$ cat config.mk
export PLATFORM = ihp-sg13g2
export DESIGN_NAME = neopix_frame_sched
export DESIGN_NICKNAME = d
export VERILOG_FILES = /design/src/rtl/neopix_frame_sched.sv
export SDC_FILE = /design/constraint.sdc
export NUM_CORES = 1
export LEC_CHECK = 0
export BUFFER_PORTS_ARGS = -buffer_cell sg13g2_buf_4
export CAP_MARGIN = 20
export CORE_AREA = 25 25 114 117
export CTS_BUF_LIST = sg13g2_buf_4 sg13g2_buf_8
export CTS_CLUSTER_SIZE = 8
export DETAILED_ROUTE_END_ITERATION = 12
export DIE_AREA = 0 0 139 142
export PLACE_DENSITY_LB_ADDON = 0.08
export SLEW_MARGIN = 20
export SYNTH_ARGS = -nofsm -noshare
export SYNTH_HDL_FRONTEND = slang
export SYNTH_SLANG_ARGS = --single-unit
$ cat constraint.sdc
create_clock -name CLOCK_50 -period 2 [get_ports CLOCK_50]
set_clock_uncertainty 0.1 [all_clocks]
set_input_delay 0.1 -clock CLOCK_50 [delete_from_list [all_inputs] [get_ports CLOCK_50]]
set_output_delay 0.1 -clock CLOCK_50 [all_outputs]
set_load 0.02 [all_outputs]
$ cat src/rtl/neopix_frame_sched.sv
// neopix_frame_sched
// Assembles SPI bytes into 24-bit {G,R,B} pixel writes and schedules a full
// WS2812 refresh (every pixel, then a latch low-time) after each frame that
// wrote at least one pixel.
//
// Handshakes: rx_valid, rx_frame_end, px_done, wr_en, px_start and frame_done
// are single-cycle strobes with no back-pressure. A strobe is consumed on the
// rising edge where it is high. px_start asks the serializer for px_addr.
// The serializer answers with exactly one px_done, at least one cycle later.
// The buffer write port is always ready, so wr_en is never held off.
//
// dbg_state exposes the refresh FSM: 0 IDLE, 1 REQ, 2 WAIT, 3 LATCH.
module neopix_frame_sched #(
   parameter int  NUM_LEDS     = 4,
   parameter int  LATCH_CYCLES = 2750,
   localparam int AW           = (NUM_LEDS > 1) ? $clog2(NUM_LEDS) : 1
) (
   input  logic          CLOCK_50,
   input  logic          RESET,
   input  logic          rx_valid,
   input  logic [7:0]    rx_data,
   input  logic          rx_frame_end,
   output logic          wr_en,
   output logic [AW-1:0] wr_addr,
   output logic [23:0]   wr_data,
   output logic          px_start,
   output logic [AW-1:0] px_addr,
   input  logic          px_done,
   output logic          latch,
   output logic          frame_done,
   output logic          overflow,
   output logic [1:0]    dbg_state
);

   // Pixel counter must reach NUM_LEDS itself, hence one extra bit.
   localparam int PW = AW + 1;
   localparam int LW = (LATCH_CYCLES > 1) ? $clog2(LATCH_CYCLES) : 1;

   typedef enum logic [1:0] {
      S_IDLE  = 2'd0,
      S_REQ   = 2'd1,
      S_WAIT  = 2'd2,
      S_LATCH = 2'd3
   } state_t;

   state_t        r_state;
   logic [1:0]    r_byte_cnt;
   logic [PW-1:0] r_px_cnt;
   logic [23:0]   r_asm;
   logic          r_wr_en;
   logic [AW-1:0] r_wr_addr;
   logic          r_overflow;
   logic          r_pending;
   logic          r_px_start;
   logic [AW-1:0] r_px_addr;
   logic          r_latch;
   logic [LW-1:0] r_lat_cnt;
   logic          r_frame_done;

   logic          w_accept;
   logic          w_third;
   logic          w_pend_set;
   logic          w_pend_take;

   // A byte is kept only while the strip still has room in this frame.
   assign w_accept    = rx_valid && (r_px_cnt < PW'(NUM_LEDS));
   assign w_third     = w_accept && (r_byte_cnt == 2'd2);
   // A pixel completing on the frame_end cycle still counts as written.
   assign w_pend_set  = rx_frame_end && ((r_px_cnt != '0) || w_third);
   assign w_pend_take = (r_state == S_IDLE) && r_pending;

   // Byte assembly, buffer writes, overflow flag and the pending request.
   // The assembly register doubles as wr_data: after the third shift it
   // holds the finished word for the wr_en cycle.
   always_ff @(posedge CLOCK_50 or posedge RESET) begin
      if (RESET) begin
         r_byte_cnt <= '0;
         r_px_cnt   <= '0;
         r_asm      <= '0;
         r_wr_en    <= 1'b0;
         r_wr_addr  <= '0;
         r_overflow <= 1'b0;
         r_pending  <= 1'b0;
      end else begin
         r_wr_en <= 1'b0;
         if (w_accept) begin
            r_asm <= {r_asm[15:0], rx_data};
            if (w_third) begin
               r_byte_cnt <= 2'd0;
               r_px_cnt   <= r_px_cnt + PW'(1);
               r_wr_en    <= 1'b1;
               r_wr_addr  <= r_px_cnt[AW-1:0];
            end else begin
               r_byte_cnt <= r_byte_cnt + 2'd1;
            end
         end
         if (rx_valid && !w_accept) begin
            r_overflow <= 1'b1;
         end
         // Frame end wins over the counter updates above; the write of a
         // coincident third byte is already registered.
         if (rx_frame_end) begin
            r_byte_cnt <= 2'd0;
            r_px_cnt   <= '0;
         end
         // A new request beats consumption so a frame ending on the same
         // cycle the FSM starts is not lost.
         if (w_pend_set) begin
            r_pending <= 1'b1;
         end else if (w_pend_take) begin
            r_pending <= 1'b0;
         end
      end
   end

   // Refresh FSM: request each pixel in turn, then time the latch low-time.
   always_ff @(posedge CLOCK_50 or posedge RESET) begin
      if (RESET) begin
         r_state      <= S_IDLE;
         r_px_start   <= 1'b0;
         r_px_addr    <= '0;
         r_latch      <= 1'b0;
         r_lat_cnt    <= '0;
         r_frame_done <= 1'b0;
      end else begin
         r_px_start   <= 1'b0;
         r_frame_done <= 1'b0;
         case (r_state)
            S_IDLE: begin
               if (r_pending) begin
                  r_px_addr  <= '0;
                  r_px_start <= 1'b1;
                  r_state    <= S_REQ;
               end
            end
            S_REQ: begin
               r_state <= S_WAIT;
            end
            S_WAIT: begin
               if (px_done) begin
                  if (r_px_addr == AW'(NUM_LEDS - 1)) begin
                     r_lat_cnt <= '0;
                     r_latch   <= 1'b1;
                     r_state   <= S_LATCH;
                  end else begin
                     r_px_addr  <= r_px_addr + AW'(1);
                     r_px_start <= 1'b1;
                     r_state    <= S_REQ;
                  end
               end
            end
            S_LATCH: begin
               if (r_lat_cnt == LW'(LATCH_CYCLES - 1)) begin
                  r_latch      <= 1'b0;
                  r_frame_done <= 1'b1;
                  r_state      <= S_IDLE;
               end else begin
                  r_lat_cnt <= r_lat_cnt + LW'(1);
               end
            end
            default: r_state <= S_IDLE;
         endcase
      end
   end

   assign wr_en      = r_wr_en;
   assign wr_addr    = r_wr_addr;
   assign wr_data    = r_asm;
   assign px_start   = r_px_start;
   assign px_addr    = r_px_addr;
   assign latch      = r_latch;
   assign frame_done = r_frame_done;
   assign overflow   = r_overflow;
   assign dbg_state  = r_state;

endmodule
Yosys cells after proc, flatten, opt, wreduce, memory -nomap -nowiden:

Index checks and enable logic that the tools add are counted.

* input port bits: 13
* logic and storage cells: 83
* register bits: 53
* output and inout port bits: 35

* equality and inequality tests: 12
* add/sub/neg operators: 4
* reductions and logical operators: 20
* magnitude comparators: 1
* muxes and demuxes: 33

Operator list (number)
* 12-bit two-way mux: 3
* 12-bit case mux with 2 select lines: 1
* 2-bit two-way mux: 10
* 12-bit by 1-bit adder with 12-bit output, second input constant: 1
* 12-bit == test, second input constant: 1
* 1-bit two-way mux: 12
* 2-bit inequality test, second input constant: 6
* 4-bit AND reduction: 3
* 2-bit nonzero test: 5
* 3-bit two-way mux: 3
* 2-bit == test, second input constant: 4
* 2-bit case mux with 4 select lines: 1
* 1-bit logical AND: 5
* 2-bit by 1-bit adder with 2-bit output, second input constant: 2
* 1-bit case mux with 2 select lines: 2
* 2-bit case mux with 2 select lines: 1
* 2-bit AND reduction: 2
* 3-bit by 1-bit adder with 3-bit output, second input constant: 1
* 3-bit < comparator, second input constant: 1
* 3-bit AND reduction: 1
* 3-bit nonzero test: 1
* 2-bit by 1-bit == test with 1-bit output, second input constant: 1
* 2-bit logical NOT: 1
* 1-bit logical NOT: 1
* 1-bit logical OR: 1

Longest topological paths before layout:

Gate-level depths: netlist of the first run.

* depth after elaboration: 6
* gate-level depth with buffers: 7
* mapped depth without buffers: 5

Worst setup path before layout of the first run:

OpenSTA, ideal clock, no wires.

* path kind: flip-flop to flip-flop
* start: reg r_state[1], in the netlist dbg_state[1]
* end: reg r_lat_cnt[10]
* arrival: 0.959 ns
* required time: 1.781 ns
* buffers on the path: 1
* library setup time: 0.119 ns
* slack: 0.822 ns
* stages on the path, launching flop included: 6
* period minus slack after synthesis: 1.178 ns
* cells stage by stage: dfrbpq_1 buf_2 nand2_1 a21oi_2 mux2_1 a21o_1

* cells in the longest elaborated chain, start to end: 3
* elaborated cells between the ends (all ways): 8
* those cells by class: eq/ne (5); mux (1); reduce/logical (2)

RTL lines
* start, declared: RTL line 46 `state_t r_state;`
* start signal, assigned: RTL line 119 `r_state <= S_IDLE;`
* start signal, assigned: RTL line 133 `r_state <= S_REQ;`
* start signal, assigned: RTL line 137 `r_state <= S_WAIT;`
* 2-bit == test: RTL line 128 `case (r_state)`
* 2-bit inequality test (no line) or 2-bit nonzero test (tied branches)
* 4-bit AND reduction (no line)
* end signal, assigned: RTL line 158 `r_lat_cnt <= r_lat_cnt + LW'(1);`
* end, declared: RTL line 57 `logic [LW-1:0] r_lat_cnt;`

Several ways; a longest one is shown, not always the timed one.
A chain may end at the register's enable or synchronous reset.

Worst setup path after layout of the first run:

* start: reg r_lat_cnt[5]
* end: reg r_lat_cnt[5]

* cells in the longest elaborated chain, start to end: 3
* elaborated cells between the ends (all ways): 6
* those cells by class: add/sub (1); eq/ne (2); mux (2); reduce/logical (1)

RTL lines (RTL line)
* 12-bit by 1-bit adder with 12-bit output or 12-bit == test (tied branches): 158, 153
* 12-bit two-way mux or 2-bit inequality test (tied branches)
* 12-bit case mux with 2 select lines or 4-bit AND reduction (tied branches)

Several ways; a longest one is shown, not always the timed one. The select of a mux whose other input is x is not followed.

==> flow_summary.yaml, run 1 <==
worst_setup_path:
  end_kind: "flop"
  path_delay_family: "simple AND/OR/NAND/NOR gates"
  cp_max_fo: 7
  start_kind: "flop"
  crit_type: "reg -> reg"
  path_buf_inv: 1
  r2r_slack_ns: 0.51
  regToRegStartpoint: "r_lat_cnt[5]"
  cp.arrival_ns: 1.49
  max_stage_delay_ns: 0.24
  critical_path_required_ns: 2.00
  critPathLaunch: "r_lat_cnt[5]"
  critPathSlowestCell: "dfrbpq_1"
  crit_chain: "nand3_1 > or3_1 > o21ai_1 > buf_1 > nand2_2 > a21oi_1"
clock_tree:
  cts_tree: "done"
  clk_pin_slew_ns: 0.05
  post-cts-setup-buffers: 0
  cts_sinks: 53
  clock_path_buffers: 2
  htreeDepth: 3
  cts_made_buffers: 9
  clk_latency_ns: 0.23
  cts_root_buffer: "buf_4"
sta:
  slew_headroom_pct: 82.3
  worst_pin_slew_ns: 0.443
  whs_ns: 0.0184
  setup_viol: 0
  grt_setup_unrepaired: "false"
  drv_fanout: 0
  finalCriticalPeriod_ns: 1.49
  min_period_over_period_pct: 74.7
  hold_violations: 0
  setup_ws_ns: 0.506
  clock.fmax_mhz: 669
  drv_slew: 0
  setup_tns_ns: 0
pwr:
  power.density_nw_per_um2: 521
  leakage_nw: 182
  irDropWorstVdd_v: 0.00401
finish:
  layout_commonest_cell: "buf_4"
  finalNetCount: 294
  multi_input_area_um2: 1510
  seqCellArea_um2: 2600
  fillers: 370
  design_area_um2: 5310
  area_delta_synth_final_pct: 25.4
  layout_common_cells: "buf_4, dfrbpq_1, mux2_1, buf_1"
  antenna_cells: 0
  drive_above_1_share_pct: 22.3
synth:
  synth_seq_area_share_pct: 61.3
  synth_top_area_share_pct: 61.3
  ys.warnings.count: 1
  yosysTopAreaCell: "dfrbpq_1"
  syn_avg_cell_area_um2: 21.0
  synth_area_um2: 4230
  netlist_instances: 202
  synth_nets: 215
  synth_area_leaders: "dfrbpq_1, mux2_1, a21oi_1, o21ai_1, nand3_1"
  synth.distinct_cells: 28
  ys_ff_latch: 53
placed_design:
  dp_hpwl_um: 5570
  portBuffers: 47
  gp_congestion: 0.495
  dpl-instance-area_um2: 4980
  pre_cts_ws_ns: 0.530
grt:
  grt_pass1_vias: 1794
  track_usage_pct: 5.14
  grt_pass1_wl_um: 11400
  grt_max_degree: 9
  grt_overflow: 0
  antenna_found_initial: 0
detailed_routing:
  first_iter_violations: 88
  vias_per_cell: 5.83
  routed_wl_um: 7070
  ant_nets: 0
  drc: 0
  drtPass1Iterations: 4
  drt-wirelength-per-cell_um: 25.1
  via_count: 1643
worst_hold_path:
  hold_class: "in -> async"
die:
  start_util_pct: 55.1
  die_h_um: 142
  nWellTaps: 0
  die-width_um: 139
  placementRows: 23
  design.portCount: 48
  die_area_um2: 19700
  fp.coreArea_um2: 7680
run:
  drv_cap: 0
run_status:
  outcome: "complete, no violations"
-- worst register-to-register path, delay by kind of cell (launching register included) --
| family | cells | stage delay [ns] |
|---|---|---|
| DFF | 1 | 0.24 |
| and+or+nand+nor | 3 | 0.51 |
| AOI/OAI and AO/OA | 2 | 0.28 |
| buffers and inverters | 1 | 0.24 |
-- timing repair --
item                                   in CTS  in global routing
setup endpoints to repair                   0                  0
resized for setup                           0                  0
hold buffers                               11                  0
endpoints found under the hold margin      16                  0
-- where the power goes --
part / internal [mW] / total (mW) / switching, mW
Sequential: 1.68 / 1.79 / 0.118
Combinational: 0.291 / 0.589 / 0.298
Clock: 0.170 / 0.382 / 0.211
-- through the flow --
stage	instances	power, mW	util (%)
after floorplan	202	2.14	-
after global placement	259	2.39	64.9
after detailed placement	259	2.40	64.9
after CTS	282	2.79	69.1
after global routing	282	2.90	69.1
final	282	2.76	69.1
-- sequential cells by signal, indices dropped and copies added, names as in the netlist --
| signal | flops |
|---|---|
| r_byte_cnt | 2 |
| px_addr | 2 |
| r_pending | 1 |
| r_px_cnt | 3 |
| wr_en | 1 |
| px_start | 1 |
| wr_data | 24 |
| dbg_state | 2 |
| overflow | 1 |
| wr_addr | 2 |
| r_lat_cnt | 12 |
| frame_done | 1 |
| latch | 1 |
-- cell type report --
type                            instances  area share, %
Inverter                               12           1.23
Timing Repair Buffer                   75           18.7
Clock inverter                          3          0.308
Multi-Input combinational cell        130           28.4
Clock buffer                            9           2.46
Sequential cell                        53           48.9
-- logic make-up (layout without fill, tap and decap cells) --
family / count (synthesis) / in the layout / synth area share, %
flops: 53 / 53 / 61.3
compound gates: 33 / 33 / 7.59
mux: 29 / 29 / 12.4
buf+inv: 19 / 99 / 3.09
simple gates: 65 / 65 / 14.5
xor+xnor: 3 / 3 / 1.03
-- cells in the mapped netlist --
library cell	instances
or3_1	1
nor4_1	1
and3_1	1
nor2_1	8
nand3_1	11
a21oi_2	1
a21oi_1	15
xor2_1	2
and4_1	2
mux2_1	29
dfrbpq_1	53
xnor2_1	1
nand4_1	3
nand2_1	9
buf_2	4
o21ai_1	12
nand2_2	1
nor3_2	4
nor3_1	6
buf_4	1
nor2b_1	6
buf_1	2
inv_1	12
and2_1	6
a21o_1	4
or2_1	1
nand2b_1	5
a22oi_1	1
-- path summary, 6_finish.rpt --
check | to | cells past startpoint
max in group asynchronous | wr_data[7] | 5
worst min-delay path | overflow | 2
min in group CLOCK_50 | latch | 2
worst max register to register | r_lat_cnt[5] | 6
worst max-delay path | r_lat_cnt[5] | 6
worst min register to register | latch | 2
-- layer usage --
layer   routed length, um  global-route usage (%)  part of all wire (%)  up-vias
Metal5                  0                       0                     0        -
Metal4                 53                       0                  0.75        0
Metal3               2870                    7.49                    41       16
Metal2               4140                    13.9                    59      723
Metal1                  -                       -                     -      904
(Power assumes the default switching activity.)
==> run 2, diff against run 1 <==
Settings changed: ABC_AREA from default to 1, CORE_AREA 25 25 114 117 to 25 25 118 121, DIE_AREA 0 0 139 142 to 0 0 143 146.
Clock period 2 ns to 1.3 ns, I/O delays scaled along.
==> run 2 against run 1 <==
  * Setup slack got worse by 0.39 ns
  * Via count rose by 7.0%
  * First-iteration DRC count is 49% lower
  * Synthesized cell count grew 18%
  * Non-clock buffer count increased by 8
  * Critical path depth up 3
  * Clock power up 56%
  * Hold slack improved by 0.17 ns
  * Fmax up 26%
==> flow_summary.yaml, run 2 <==
die:
  design.portCount: 48
  fp.coreArea_um2: 8710
  start_util_pct: 48.1
  die_h_um: 146
  nWellTaps: 0
  die-width_um: 143
  die_area_um2: 20900
  placementRows: 25
detailed_routing:
  maxUsedRoutingLayer: "Metal4"
  drtPass1Iterations: 4
  metal3WireLength_um: 3030
  first_iter_violations: 45
  ant_nets: 0
  routed_wl_um: 7290
  dr_wl_metal4_um: 63
  vias_per_cell: 5.36
  wl_metal2_um: 4190
  via_count: 1758
  drc: 0
  drt-wirelength-per-cell_um: 22.2
clock_tree:
  htreeDepth: 3
  cts_root_buffer: "buf_4"
  cts_made_buffers: 9
  post-cts-setup-buffers: 0
  cts_tree: "done"
  cts_sinks: 53
  clk_pin_slew_ns: 0.05
  clock_path_buffers: 2
  clk_latency_ns: 0.23
synth:
  synth_common_cells: "dfrbpq_1, inv_1, nor2_1"
  synth_area_um2: 4190
  yosysTopAreaCell: "dfrbpq_1"
  netlist_instances: 238
  yosysMostFrequentCell: "dfrbpq_1"
  synth_seq_area_share_pct: 61.9
  synth_top_area_share_pct: 61.9
  synth_nets: 251
  syn_avg_cell_area_um2: 17.6
  synth_ff_type: "dfrbpq_1"
  synth_area_leaders: "dfrbpq_1, nor2_1, a21oi_1, nand2_1, inv_1"
  ys.warnings.count: 1
  synth.distinct_cells: 25
  ys_ff_latch: 53
worst_setup_path:
  cp_max_fo: 8
  crit_type: "reg -> reg"
  end_kind: "flop"
  reg2reg_depth: 9
  cp.arrival_ns: 1.18
  start_kind: "flop"
  critPathLaunch: "r_lat_cnt[0]"
  r2r_slack_ns: 0.11
  critical_path_required_ns: 1.30
  regToRegStartpoint: "r_lat_cnt[0]"
  reg2reg_to: "r_lat_cnt[6]"
sta:
  drv_slew: 0
  clock.fmax_mhz: 844
  drv_fanout: 0
  setup_tns_ns: 0
  hold_violations: 0
  worst_pin_slew_ns: 0.238
  setup_viol: 0
  grt_setup_unrepaired: "false"
  finalCriticalPeriod_ns: 1.19
  whs_ns: 0.189
  slew_headroom_pct: 90.5
  min_period_over_period_pct: 91.2
placed_design:
  dp_hpwl_um: 5810
  gp_congestion: 0.501
  portBuffers: 47
pwr:
  leakage_nw: 243
  irDropWorstVdd_v: 0.00524
  power.density_nw_per_um2: 781
finish:
  layout_common_cells: "buf_4, dfrbpq_1, inv_1, nor2_1, nand2_1"
  fillers: 458
  layout_commonest_cell: "buf_4"
  drive_above_1_share_pct: 23.2
  finalNetCount: 340
  antenna_cells: 0
  area_delta_synth_final_pct: 27.5
  largest_register_ffs: 24
grt:
  grt_overflow: 0
  grt_pass1_wl_um: 11400
  track_usage_pct: 4.99
  antenna_found_initial: 0
  grt_max_degree: 9
  grt_pass1_vias: 1852
run:
  drv_cap: 0
run_status:
  outcome: "complete, no violations"
worst_hold_path:
  hold_end: "px_addr[1]"
  hold_depth: 1
  hold_class: "reg -> reg"
  hp-start: "r_pending"
[run 2: cell types whose count changed after synthesis, moves of 8 or more]
cell	delta
inv_1	+22
a21oi_1	+8
nand2_1	+18
nor2_1	+21
mux2_1	-21
[run 2: stage by stage]
step	utilization [%]	setup slack [ns]	total power, mW	instances	area [um^2]
floorplan	-	0.134	3.21	238	4190
global placement	57.4	0.0891	3.57	304	5000
detailed placement	57.4	0.0794	3.59	304	5000
CTS	61.4	0.0543	4.20	328	5340
global route	61.4	0.00432	4.37	328	5350
finish	61.4	0.115	4.17	328	5350
[run 2: routing by layer]
metal | track usage [%] | up-vias
Metal5 | 0 | -
Metal4 | 0 | 0
Metal3 | 7.55 | 13
Metal1 | - | 987
Metal2 | 12.9 | 758
[run 2: timing repair]
item,in CTS,in global routing
resized for setup,0,2
hold buffers,12,0
setup endpoints to repair,0,4
endpoints found under the hold margin,17,0
[run 2: worst max path at each step]
| stage | endpoint | cells past startpoint |
|---|---|---|
| 4_1_cts | r_lat_cnt[7] | 9 |
| 3_5_place_dp | r_lat_cnt[7] | 9 |
| 3_3_place_gp | r_lat_cnt[9] | 9 |
| 6_report | r_lat_cnt[6] | 9 |
| 5_1_grt | px_addr[1] | 7 |
| 2_1_floorplan | r_lat_cnt[11] | 9 |
[run 2: kinds of logic (layout without fill, tap and decap cells)]
family                    Yosys count  in the layout  synth area share (%)
and+or+nand+nor                    93             93                  19.0
AOI/OAI and AO/OA                  41             41                  9.04
buffers and inverters              42            132                  6.27
muxes                               8              8                  3.46
DFF                                53             53                  61.9
xor gates and xnor gates            1              1                 0.346
[run 2: cell type report]
| type | instances | area, um^2 | area share (%) |
|---|---|---|---|
| clock inverter | 3 | 16.3 | 0.305 |
| multi-input combinational | 143 | 1330 | 24.9 |
| inverter | 37 | 212 | 3.97 |
| timing repair buffer | 83 | 1060 | 19.7 |
| sequential | 53 | 2600 | 48.6 |
| clock buffer | 9 | 131 | 2.44 |
[run 2: power by group]
part | internal [mW] | total (mW) | switching (mW)
registers | 2.50 | 2.61 | 0.118
logic | 0.403 | 0.966 | 0.563
clock network | 0.262 | 0.595 | 0.333
[run 2: worst max-delay path, stage by stage (launching register included)]
cell and delay (ns):
dfrbpq_1 0.23, inv_1 0.07, nor2_1 0.06, nand2_1 0.05, nor2_1 0.08, nand2_1 0.07, nand2_2 0.04, nand2_2 0.12
buf_1 0.14, o21ai_1 0.09
